[config.mk]
export PLATFORM = asap7
export DESIGN_NAME = rcosc_req_ctrl_flat
export DESIGN_NICKNAME = d
export VERILOG_FILES = /design/src/rtl/rcosc_req_ctrl_if.sv /design/src/rtl/rcosc_req_ctrl.sv /design/src/flat_wrapper.sv
export SDC_FILE = /design/constraint.sdc
export NUM_CORES = 1
export LEC_CHECK = 0
export ABC_CLOCK_PERIOD_IN_PS = 520
export BUFFER_PORTS_ARGS = -buffer_cell BUFx4_ASAP7_75t_R
export CAP_MARGIN = 40
export CELL_PAD_IN_SITES_DETAIL_PLACEMENT = 0
export CELL_PAD_IN_SITES_GLOBAL_PLACEMENT = 1
export CORE_MARGIN = 2.5
export CORE_UTILIZATION = 45
export CORNER = WC
export DETAILED_ROUTE_END_ITERATION = 10
export HOLD_SLACK_MARGIN = 6.0
export PLACE_DENSITY_LB_ADDON = 0.1
export SYNTH_ARGS = -nofsm -noshare
export SYNTH_HDL_FRONTEND = slang
export SYNTH_SLANG_ARGS = --single-unit
[constraint.sdc]
# times in ps, capacitances in fF
create_clock -name CLK -period 520 [get_ports CLK]
set_input_delay 104 -clock CLK [delete_from_list [all_inputs] [get_ports CLK]]
set_output_delay 104 -clock CLK [all_outputs]
set_load 3 [all_outputs]
[src/rtl/rcosc_req_ctrl_if.sv]
// rcosc_req_ctrl_if -- request/grant bundle between fabric clients and the
// RC oscillator sequencer.
//   REQ         client -> ctrl  per-client clock request (level)
//   ACK         ctrl -> client  per-client grant, global 160 MHz clock valid
//   OSC_ON      ctrl -> pad     oscillator enable (OSC_160MHZ_ON)
//   CLK_GATE_EN ctrl -> buffer  gated global clock buffer enable
//   OSC_READY   ctrl -> fabric  oscillator up and gate open
//   STATE       ctrl -> debug   FSM state code
//   ON_CNT      ctrl -> debug   OFF->STARTUP count (RCOSC_CTRL_STATS_EN only)
// Modports: master = client side, slave = controller side.
interface rcosc_req_ctrl_if #(
  parameter int NUM_REQ = 4
);
  logic [NUM_REQ-1:0] REQ;
  logic [NUM_REQ-1:0] ACK;
  logic               OSC_ON;
  logic               CLK_GATE_EN;
  logic               OSC_READY;
  logic [2:0]         STATE;
`ifdef RCOSC_CTRL_STATS_EN
  logic [15:0]        ON_CNT;
`endif

  modport master (
    output REQ,
    input  ACK, OSC_ON, CLK_GATE_EN, OSC_READY, STATE
`ifdef RCOSC_CTRL_STATS_EN
    , input ON_CNT
`endif
  );

  modport slave (
    input  REQ,
    output ACK, OSC_ON, CLK_GATE_EN, OSC_READY, STATE
`ifdef RCOSC_CTRL_STATS_EN
    , output ON_CNT
`endif
  );
endinterface

[src/rtl/rcosc_req_ctrl.sv]
// rcosc_req_ctrl -- demand-driven sequencer for the 160 MHz RC oscillator and
// its global clock gate. Runs on the always-on fabric clock.
// Ports:
//   CLK     always-on fabric clock
//   RESETN  synchronous active-low reset
//   bus     rcosc_req_ctrl_if.slave (REQ in; ACK, OSC_ON, CLK_GATE_EN,
//           OSC_READY, STATE out; ON_CNT out when stats enabled)
// Optional feature: define RCOSC_CTRL_STATS_EN to add the saturating ON_CNT
// counter of OFF->STARTUP transitions.
// Sequence: OFF -> STARTUP (osc on, wait) -> ON (gate open, ACK follows REQ)
// -> HOLD (idle timer) -> SHUTDOWN (gate closed, osc still on) -> OFF.
module rcosc_req_ctrl #(
  parameter int NUM_REQ        = 4,
  parameter int STARTUP_CYCLES = 64,
  parameter int HOLD_CYCLES    = 256,
  parameter int GATE_LEAD      = 4
) (
  input logic              CLK,
  input logic              RESETN,
  rcosc_req_ctrl_if.slave  bus
);
  localparam logic [2:0] S_OFF      = 3'd0;
  localparam logic [2:0] S_STARTUP  = 3'd1;
  localparam logic [2:0] S_ON       = 3'd2;
  localparam logic [2:0] S_HOLD     = 3'd3;
  localparam logic [2:0] S_SHUTDOWN = 3'd4;

  localparam int MAX_SH = (STARTUP_CYCLES > HOLD_CYCLES) ? STARTUP_CYCLES : HOLD_CYCLES;
  localparam int MAX_C  = (MAX_SH > GATE_LEAD) ? MAX_SH : GATE_LEAD;
  localparam int CW     = $clog2(MAX_C + 1);

  localparam logic [CW-1:0] LD_STARTUP = CW'(STARTUP_CYCLES - 1);
  localparam logic [CW-1:0] LD_HOLD    = CW'(HOLD_CYCLES - 1);
  localparam logic [CW-1:0] LD_LEAD    = CW'(GATE_LEAD - 1);

  logic [2:0]         r_state;
  logic [CW-1:0]      r_cnt;
  logic               r_osc_on;
  logic               r_gate;
  logic               r_ready;
  logic [NUM_REQ-1:0] r_ack;
  logic               w_any_req;
  logic               w_cnt_zero;

  assign w_any_req  = |bus.REQ;
  assign w_cnt_zero = (r_cnt == '0);

  always_ff @(posedge CLK) begin
    if (!RESETN) begin
      r_state  <= S_OFF;
      r_cnt    <= '0;
      r_osc_on <= 1'b0;
      r_gate   <= 1'b0;
      r_ready  <= 1'b0;
      r_ack    <= '0;
    end else begin
      // ACK is only ever non-zero while ON; every other path clears it.
      r_ack <= '0;
      case (r_state)
        S_OFF: begin
          if (w_any_req) begin
            r_state  <= S_STARTUP;
            r_osc_on <= 1'b1;
            r_cnt    <= LD_STARTUP;
          end
        end
        S_STARTUP: begin
          if (w_cnt_zero) begin
            r_gate  <= 1'b1;
            r_ready <= 1'b1;
            // Startup never aborts; a request that went away lands in HOLD.
            if (w_any_req) begin
              r_state <= S_ON;
            end else begin
              r_state <= S_HOLD;
              r_cnt   <= LD_HOLD;
            end
          end else begin
            r_cnt <= r_cnt - 1'b1;
          end
        end
        S_ON: begin
          if (w_any_req) begin
            r_ack <= bus.REQ;
          end else begin
            r_state <= S_HOLD;
            r_cnt   <= LD_HOLD;
          end
        end
        S_HOLD: begin
          // A new request wins over timer expiry on the same edge.
          if (w_any_req) begin
            r_state <= S_ON;
          end else if (w_cnt_zero) begin
            r_state <= S_SHUTDOWN;
            r_gate  <= 1'b0;
            r_ready <= 1'b0;
            r_cnt   <= LD_LEAD;
          end else begin
            r_cnt <= r_cnt - 1'b1;
          end
        end
        S_SHUTDOWN: begin
          // Gate is already closed; the oscillator drops GATE_LEAD cycles later.
          if (w_cnt_zero) begin
            r_state  <= S_OFF;
            r_osc_on <= 1'b0;
          end else begin
            r_cnt <= r_cnt - 1'b1;
          end
        end
        default: begin
          r_state  <= S_OFF;
          r_cnt    <= '0;
          r_osc_on <= 1'b0;
          r_gate   <= 1'b0;
          r_ready  <= 1'b0;
        end
      endcase
    end
  end

  assign bus.ACK         = r_ack;
  assign bus.OSC_ON      = r_osc_on;
  assign bus.CLK_GATE_EN = r_gate;
  assign bus.OSC_READY   = r_ready;
  assign bus.STATE       = r_state;

`ifdef RCOSC_CTRL_STATS_EN
  logic [15:0] r_on_cnt;

  always_ff @(posedge CLK) begin
    if (!RESETN) begin
      r_on_cnt <= '0;
    end else if (r_state == S_OFF && w_any_req && r_on_cnt != 16'hFFFF) begin
      r_on_cnt <= r_on_cnt + 16'd1;
    end
  end

  assign bus.ON_CNT = r_on_cnt;
`endif
endmodule

[src/flat_wrapper.sv]
// flat-port wrapper written by rule: the top's interface ports become plain ports
module rcosc_req_ctrl_flat 
#(
  parameter int NUM_REQ        = 4,
  parameter int STARTUP_CYCLES = 64,
  parameter int HOLD_CYCLES    = 256,
  parameter int GATE_LEAD      = 4
)
  (CLK, RESETN, bus_REQ, bus_ACK, bus_OSC_ON, bus_CLK_GATE_EN, bus_OSC_READY, bus_STATE);
  rcosc_req_ctrl_if #(.NUM_REQ(NUM_REQ)) bus_i ();
  input logic CLK;
  input logic RESETN;
  input wire logic [$bits(bus_i.REQ)-1:0] bus_REQ;
  output wire logic [$bits(bus_i.ACK)-1:0] bus_ACK;
  output wire logic [$bits(bus_i.OSC_ON)-1:0] bus_OSC_ON;
  output wire logic [$bits(bus_i.CLK_GATE_EN)-1:0] bus_CLK_GATE_EN;
  output wire logic [$bits(bus_i.OSC_READY)-1:0] bus_OSC_READY;
  output wire logic [$bits(bus_i.STATE)-1:0] bus_STATE;
  assign bus_i.REQ = bus_REQ;
  assign bus_ACK = bus_i.ACK;
  assign bus_OSC_ON = bus_i.OSC_ON;
  assign bus_CLK_GATE_EN = bus_i.CLK_GATE_EN;
  assign bus_OSC_READY = bus_i.OSC_READY;
  assign bus_STATE = bus_i.STATE;
  rcosc_req_ctrl #(.NUM_REQ(NUM_REQ), .STARTUP_CYCLES(STARTUP_CYCLES), .HOLD_CYCLES(HOLD_CYCLES), .GATE_LEAD(GATE_LEAD)) u_core (.CLK(CLK), .RESETN(RESETN), .bus(bus_i));
endmodule
## Word-level counts from Yosys, hierarchy flattened

Cells that the tools add are included.

| operators by class | value |
|---|---|
| reductions and logical operators | 10 |
| muxes and demuxes | 21 |
| $add $sub $neg | 1 |
| equality and inequality tests | 12 |
| bitwise gates (word level) | 2 |

Operator list:

| operator | count |
|---|---|
| $mux 9 | 6 |
| $pmux 9 s5 | 1 |
| $mux 3 | 6 |
| $pmux 3 s5 | 1 |
| $logic_not 9->1 | 1 |
| $reduce_and 3->1 | 3 |
| $sub 9x1->9 const B | 1 |
| $ne 2x1->1 const B | 4 |
| $eq 3x2->1 const B | 2 |
| $ne 2x2->1 const B | 3 |
| $pmux 1 s3 | 2 |
| $reduce_or 3->1 | 2 |
| $mux 1 | 5 |
| $reduce_and 5->1 | 1 |
| $reduce_and 4->1 | 1 |
| $reduce_or 4->1 | 1 |
| $eq 3x1->1 const B | 1 |
| $eq 3x3->1 const B | 1 |
| $logic_not 3->1 | 1 |
| $ne 3x1->1 const B | 1 |
| $not 1->1 | 2 |

| word-level totals | value |
|---|---|
| input bits | 6 |
| register bits | 18 |

## Logic depth before layout (Yosys ltp)

Gate-level depths: netlist of the first run.

| depth | value |
|---|---|
| depth in word-level cells | 4 |
| gate-level depth with buffers | 8 |

## Worst setup path before layout of the first run

OpenSTA, ideal clock, no wires.

| path | value |
|---|---|
| path kind | register to register |
| start point | reg u_core.r_cnt[0] |
| end point | reg u_core.r_cnt[7] |
| setup slack | 91.5 ps |
| period minus slack after synthesis | 428.5 ps |
| arrival time | 420.6 ps |
| cell stages (with the launch flop) | 8 |
| buffers on the path | 1 |
| data required time | 512.1 ps |
| cells stage by stage | DFFHQNx1 > AND4x2 > NAND3x1 > AO21x2 > OA21x2 > OR3x1 > OA211x2 > BUFx6f |

| on the way | value |
|---|---|
| longest elaborated chain between the ends | 4 |

Ends and longest elaborated chain:

| what | RTL line | RTL |
|---|---|---|
| start, declared | rcosc_req_ctrl.sv:37 | `logic [CW-1:0] r_cnt;` |
| start signal, assigned | rcosc_req_ctrl.sv:79 | `r_cnt <= r_cnt - 1'b1;` |
| start signal, assigned | rcosc_req_ctrl.sv:100 | `r_cnt <= r_cnt - 1'b1;` |
| start signal, assigned | rcosc_req_ctrl.sv:109 | `r_cnt <= r_cnt - 1'b1;` |
| $sub 9x1->9 or $logic_not 9->1 (tied branches) | n/a |  |
| $mux 9 | rcosc_req_ctrl.sv:94 | `end else if (w_cnt_zero) begin` |
| $mux 9 | rcosc_req_ctrl.sv:92 | `if (w_any_req) begin` |
| $pmux 9 s5 | rcosc_req_ctrl.sv:59 | `case (r_state)` |

Parallel ways exist; a longest one is shown, timed or not. The select of a mux whose other input is x is not followed.
A chain may end at the register's enable or synchronous reset.

## Worst setup path in the final report of the first run

Ends and elaborated chain as after synthesis.

==> results.md, run 1 <==
Setup path:
- STA puts the critical path data arrival time at 503 ps.
- The worst register-to-register path has a setup slack of roughly 87 ps.
- In this run the critical register-to-register path is captured at u_core.r_cnt[7]$_SDFFE_PN0P_.
- The critical path startpoint category is a flip-flop.
- The worst register-to-register path has a depth of 6.
- The launch point of the worst reg-to-reg path is u_core.r_cnt[0]$_SDFFE_PN0P_.
- Of all nets on the critical path, the largest fanout is 7.
- The class of the most critical setup path is reg -> reg.
- The critical path capture point type is a flip-flop.
- The critical path starts at u_core.r_cnt[0]$_SDFFE_PN0P_.
- STA puts the critical path data required time at 590 ps.

Die:
- The region available for standard cell placement spans between 30 and 40 µm².
- The initialized floorplan defines 22 standard-cell rows.
- The area enclosed by the die boundary is 128 µm².
- The horizontal die dimension is around 11 µm.
- The starting density of the core is 0.483.
- The die outline height is about 11 µm.
- The I/O pin count is 16.

Timing:
- Across all setup checks in the final design, the least slack found is 87.2 ps.
- Derived from the worst setup path, the maximum achievable clock frequency is 2310 MHz.
- Of the available clock period, the critical path in the final layout requires 0.832.
- The count of pins over their slew limit came to 0.
- On the final layout, the worst hold slack is roughly 69 ps.
- For the final database, setup skew stands at a little under 6 ps.
- The clock period could shrink to between 400 and 500 ps.
- The actual slew at the worst max-slew pin is between 100 and 150 ps.
- The relative slew slack is 0.554.
- The setup total negative slack is 0 ps.
- The final hold violation count is 0.
- Setup repair after global routing left no endpoint under its margin.
- The final setup violation count is 0.

Final layout:
- After the last flow step, the layout net total stands at about 160.
- The top cell types in the final layout, fill and taps aside, are DFFHQNx1 (18), INVx1 (16), BUFx4 (15), AND3x1 (13), NAND2x1 (12).
- The count of antenna diodes in the layout is 0.
- The most common library cell in the layout ignoring fill and taps is DFFHQNx1.
- Once layout is complete, the utilization of the core stands at 0.535.
- In the final layout, the share of cells above drive strength 1 is 0.386.
- Compared with the post-synthesis result, the final layout area differs by 10.9%.
- The number of fill cells in the layout is 191.

Pwr:
- VDD sags by at most approximately 0.0011 V.
- Power spread over the standard cell area amounts to approximately 4500 nW/µm².
- For this design the static power due to leakage is approximately 250 nW.
- The post-layout total power is 0.0905 mW.

Clocking:
- In this run the post-CTS setup repair buffer count came out at 0.
- The post-cts hold buffer count is 0.
- The clock slew seen by the registers of the worst setup and hold paths is between 40 and 50 ps.
- The clock root buffer is BUFx2.
- The clock passes through at most 2 buffers.
- The total number of clock tree sinks is 18.
- In this run, CTS created clock tree buffers numbering 3.
- The number of gates resized after cts is 0.
- Clock latency on the worst-skew pair, taken at its later pin, is roughly 66 ps.
- TritonCTS built the clock tree.
- The number of levels in the clock H-tree is 1.

Global route:
- For this run, global-route usage on M4 was measured as 0.0140.
- In the global route stage, M2 resource usage came out at 0.0740.
- The wire length of the first global-routing pass is about 550 µm.
- For this run, global-route usage on M3 was measured as 0.0608.
- Entering global routing, the biggest net connects 17 pins.
- M2 is the most crowded layer.
- The global routing usage summed across all routing layers is 0.0334.
- The via count of the first global-routing pass was roughly 1.2k.
- The final global-route overflow total is 0.

Placement:
- Before CTS, the worst setup slack after placement is 70.2 ps.
- The HPWL after detailed placement is between 200 and 300 µm.
- Buffers placed on the I/O ports in this run total 15.
- The placer's final routability congestion estimate is roughly 0.48.

Drt:
- The detail-routed net length per standard cell is ~1.7 µm.
- The number of optimization iterations in the first detailed-route pass is 3.
- After detailed routing, the total wire length is 337 µm.
- The count of nets left with antenna violations once routing finished came out at 0.
- The overall via count from detail_route is 1271.
- The first routing iteration left between 60 and 70 violations.
- The per-cell via count in the routed design is between 6 and 7.
- For this run, design rule violations remaining after detail routing come to 0.

Synthesis:
- The post-synthesis instance area is about 18 µm².
- Counting every net in the synthesized netlist gives between 150 and 200.
- The post-synthesis instance total is 146.
- The share of synthesized area occupied by flip-flops and latches is 0.292.
- The number of different library cells used by synthesis comes to 33.
- The mean post-synth cell area is roughly 0.12 µm².
- The synthesized design contains 18 register bits.
- The Yosys warning count is 1.

Min path:
- The worst hold path was traced through 2 stages.
- The worst hold path terminates at u_core.bus.ACK[0]$_SDFF_PN0_.
- The min-delay analysis places its worst path in the category in -> reg.
- The worst hold path startpoint is bus_REQ[0].

Flow run:
- Max-cap violations in this run came to 0.

Run status:
- The flow ran to the end, and the final reports show no timing, DRC or antenna violations.
per-layer routing:
metal / routed length [µm] / vias to the layer above
M1: - / 518
M2: 138 / 683
M3: 156 / 56
M4: 24 / 14
M5: 17 / 0
M6: 0 / 0
M7: 0 / -
cells in the mapped netlist (all sizes together):
cell,instances,area (µm²)
NAND3,1,0.160
BUF,15,1.37
OR2,2,0.175
AND3,14,1.24
AO32,3,0.350
NAND2,12,1.05
AND4,3,0.321
AND2,9,0.962
XNOR2,5,0.802
INV,18,0.816
NOR3,2,0.452
AO221,7,1.04
AO21,9,0.802
DFFHQN,18,5.25
OAI22,1,0.146
OA21,4,0.408
OR3,7,0.642
OAI21,1,0.117
AOI211,3,0.525
OA211,8,0.933
NOR2,2,0.175
AOI21,2,0.233
worst max path at each step:
stage	slack, ps	endpoint
2_1_floorplan	91	u_core.r_cnt[7]$_SDFFE_PN0P_
3_3_place_gp	72	u_core.r_cnt[5]$_SDFFE_PN0P_
3_5_place_dp	70	u_core.r_cnt[5]$_SDFFE_PN0P_
4_1_cts	90	u_core.r_cnt[7]$_SDFFE_PN0P_
5_1_grt	76	u_core.r_cnt[7]$_SDFFE_PN0P_
6_report	87	u_core.r_cnt[7]$_SDFFE_PN0P_
where the power goes:
group          switching, mW  internal (mW)  leakage [nW]
clock                0.00947        0.00468          2.83
combinational         0.0154         0.0203           197
sequential           0.00395         0.0364          49.2
total                 0.0289         0.0614           249
kinds of logic (layout without fill, tap and decap cells):
| family | after synthesis | count (layout) | share of synthesized area |
|---|---|---|---|
| and+or+nand+nor | 52 | 52 | 0.288 |
| AOI/OAI and AO/OA | 38 | 38 | 0.253 |
| buffers and inverters | 33 | 40 | 0.122 |
| DFF | 18 | 18 | 0.292 |
| xor gates and xnor gates | 5 | 5 | 0.0446 |
registers in the layout, indices dropped and copies added (netlist names):
| signal | count |
|---|---|
| u_core.bus.OSC_ON | 1 |
| u_core.bus.ACK | 4 |
| u_core.bus.STATE | 3 |
| u_core.r_cnt | 9 |
| u_core.bus.CLK_GATE_EN | 1 |
stage by stage:
step	instance area, µm²	cells
detailed placement	19.7	194
floorplan	18.0	146
CTS	19.9	197
global placement	19.7	194
global route	19.9	197
finish	19.9	197
layout make-up:
type | count | area, µm² | area share
multi-input combinational | 95 | 10.5 | 0.529
timing repair buffer | 19 | 1.82 | 0.0915
inverter | 18 | 0.816 | 0.0410
sequential | 18 | 5.25 | 0.264
tap | 44 | 1.28 | 0.0644
clock buffer | 3 | 0.219 | 0.0110
worst max-delay path, stage by stage, from the launching register on:
cell and delay, ps:
DFFHQNx1 120, AND4x2 86, AND2x4 42, AND3x2 50, NOR3x1 46, OA21x2 42
OA211x2 48
Power figures use the tool's default switching activity.
==> inputs of run 2 (changes only) <==
ABC_CLOCK_PERIOD_IN_PS = 410   (was 520)
clock period = 410 ps   (was 520 ps; I/O delays follow)
==> run 2 against run 1 <==
  * Via count increased by 7.6%
  * Sequential cell count unchanged
  * Utilization increased by 3.2 points
  * Worst setup slack got worse by 75 ps
  * Clock power increased by 60%
  * Largest cell class unchanged
==> results.md, run 2 (synthesis results as in run 1) <==
Setup path:
- The start point of the critical path is u_core.r_cnt[1]$_SDFFE_PN0P_.
- Walking the worst path, the cells encountered are AND4x2 > NAND3x1 > AO21x2 > OA21x2 > OR3x1 > OA211x2.
- Along the worst path, the maximum fanout reaches 7.
- In this run the critical register-to-register path is captured at u_core.r_cnt[7]$_SDFFE_PN0P_.
- In this design, the stage delay of the slowest critical-path cell is just over 90 ps.
- For flop-to-flop paths, the worst setup slack is 12 ps.
- In this design, the largest share of critical-path delay is due to simple AND/OR/NAND/NOR gates.
- The buffers plus inverters on the worst setup path is 0.
- The launch point of the worst reg-to-reg path is u_core.r_cnt[1]$_SDFFE_PN0P_.
- The worst setup path is launched from a flip-flop.
- The critical path data required time is about 480 ps.
- The number of cells on the worst reg-to-reg path is 6.
- STA classifies the critical path endpoint as a flip-flop.
- The largest individual stage delay along the critical path comes from the cell DFFHQNx1.
- Data on the critical path arrives at its endpoint at ~470 ps.
- The worst setup path is of the reg -> reg kind.

Die:
- The total number of placement rows is 22.
- Measured along the x axis, the die boundary spans 11.3 µm.
- The I/O pin count is 16.
- The standard cell core area is ~37 µm².
- From bottom edge to top edge, the die measures 11.3 µm.
- The initial utilization of the core area, before any placement, comes to 0.483.
- The die covers about 130 µm².

Placement:
- Routability-driven placement finished with a final weighted congestion of 0.464.
- The HPWL after detailed placement is between 200 and 300 µm.
- The number of buffer cells added on primary ports is 15.

Pwr:
- The analysis attributes to cell leakage a power of between 200 and 300 nW.
- The post-layout total power is 0.123 mW.
- The power per cell area is ~5800 nW/µm².
- The power share of the clock group is 0.185.
- Of the total power, registers draw 0.391.
- The net switching share of the total power is 0.316.
- The share of total power dissipated in combinational logic is 0.424.
- The net switching power is just under 0.04 mW.
- The worst-case IR drop observed on VDD is 0.00161 V.
- The internal power contribution is approximately 0.084 mW.

Clocking:
- The number of clock buffers added by TritonCTS is 3.
- The clock passes through at most 2 buffers.
- After clock tree synthesis, the clock-pin slew on the worst setup and hold paths is around 52 ps.
- The number of gates resized after cts is 0.
- The TritonCTS clock tree is done.
- The post-cts hold buffer count is 0.
- CTS built an H-tree with a depth of 1.
- The clock reaches the later pin of the worst-skew pair after 69 ps.
- The clock root buffer is BUFx2.
- The number of setup buffers added after CTS is 0.
- The total number of clock tree sinks is 18.

Drt:
- For this block, the routed nets add up to roughly 350 µm of wire.
- After detailed routing, the average wire length per cell comes to 1.66 µm.
- The sum of M3 wire segment lengths after detailed routing is ~180 µm.
- Detailed routing placed a total of between 20 and 30 µm of wire on M4.
- After detailed routing, the number of remaining DRC violations is 0.
- The per-cell via count in the routed design is ~6.5.
- The first detailed-routing pass ran for 4 iterations.
- The remaining number of nets flagged by the antenna check after routing is 0.
- The detailed router put a total of roughly 130 µm of wire on M2.
- The initial DRC count is 35.
- Across all layers, the routed design uses about 1.4k vias.

Global route:
- The first global-routing pass estimated between 500 and 600 µm of wire.
- The global routing usage summed across all routing layers is 0.0338.
- The final global-route overflow total is 0.
- The via count of the first global-routing pass is 1269.
- Entering global routing, the biggest net connects 17 pins.

Run status:
- The run finished with clean final reports.

Timing:
- Setup repair after global routing left no endpoint under its margin.
- The share of the clock period used by the worst path after layout is 0.970.
- For this run, the top clock speed supported by timing is ~2500 MHz.
- For the pin with the worst max-slew slack, the measured transition is between 80 and 90 ps.
- The post-route clock skew is between 6 and 7 ps.
- The final hold violation count is 0.
- The count of pins over their slew limit is 0.
- The relative slew slack is 0.728.
- In the final timing run, aggregate negative setup slack is 0 ps.
- The time the worst path needs with I/O delays and setup is between 300 and 400 ps.
- Setup violations remaining at the end of the flow were counted as 0.

Final layout:
- The growth of design area from synthesis to finish is 17.4%.
- In the layout the commonest cells are BUFx2 (18), DFFHQNx1 (18), INVx1 (16), BUFx4 (15), AND3x1 (13).
- The count of antenna diodes in the layout is 0.
- Across the whole layout, storage elements account for ~5.2 µm².
- The register with the most flip-flops in the layout has 9 of them.
- Counting the fill cells in the layout gives 198.
- The register with the most flip-flops in the final layout is u_core.r_cnt.
- Of the cells placed in the final design, the portion with a size suffix greater than 1 is 0.440.
- In the final layout, the multi-input gates occupy about 11 µm².
- The total number of nets in the final design is around 180.

Min path:
- The startpoint identified for the worst hold timing path is bus_REQ[0].
- For hold timing, the worst endpoint is u_core.bus.ACK[0]$_SDFF_PN0_.
- The worst hold path stage count is 2.
- The class of the tightest hold or removal check is in -> reg.

Flow run:
- The count of maximum capacitance violations is 0.
==> run 2: cell types whose count changed in the layout (fill, tap and decap cells not counted), sizes merged <==
cell,delta
BUF,+15
==> run 2: power by group through the flow <==
stage / clock network (mW) / logic [mW] / registers [mW]
after floorplan: 0 / 0.0430 / 0.0519
after global placement: 0 / 0.0516 / 0.0498
after detailed placement: 0 / 0.0520 / 0.0498
after CTS: 0.0229 / 0.0522 / 0.0481
after global routing: 0.0239 / 0.0544 / 0.0484
final: 0.0227 / 0.0522 / 0.0482
==> run 2: how the worst max path moves through the flow <==
stage | end | slack (ps) | depth (start not counted)
3_5_place_dp | u_core.r_cnt[2]$_SDFFE_PN0P_ | 8 | 7
5_1_grt | u_core.r_cnt[7]$_SDFFE_PN0P_ | 6 | 6
6_report | u_core.r_cnt[7]$_SDFFE_PN0P_ | 12 | 6
3_3_place_gp | u_core.r_cnt[3]$_SDFFE_PN0P_ | 12 | 7
2_1_floorplan | u_core.r_cnt[7]$_SDFFE_PN0P_ | -17 | 7
4_1_cts | u_core.r_cnt[7]$_SDFFE_PN0P_ | 14 | 6
==> run 2: final cells by class <==
| type | instances | share of cell area |
|---|---|---|
| Inverter | 18 | 0.0387 |
| Multi-Input combinational cell | 95 | 0.499 |
| Sequential cell | 18 | 0.249 |
| Timing Repair Buffer | 33 | 0.137 |
| Tap cell | 44 | 0.0608 |
| Clock buffer | 4 | 0.0159 |
==> run 2: stage by stage <==
| stage | worst slack, ps | util | hold WS, ps | std cells | instance area [µm²] |
|---|---|---|---|---|---|
| detailed placement | 7.94 | 0.558 | 97.3 | 208 | 20.8 |
| CTS | 14.3 | 0.567 | 42.2 | 212 | 21.1 |
| floorplan | -16.8 | - | 84.9 | 146 | 18.0 |
| finish | 12.3 | 0.567 | 42.9 | 212 | 21.1 |
| global placement | 11.8 | 0.558 | 96.1 | 208 | 20.8 |
| global route | 5.57 | 0.567 | 40.0 | 212 | 21.1 |
==> run 2: per-layer routing <==
metal  global-route usage  part of all wire  vias to the layer above
M4                0.00990             0.077                       18
M2                 0.0712              0.38                      722
M3                 0.0696              0.51                       81
M7                      0                 0                        -
M1                      -                 -                      547
M5                 0.0124             0.037                        0
M6                      0                 0                        0
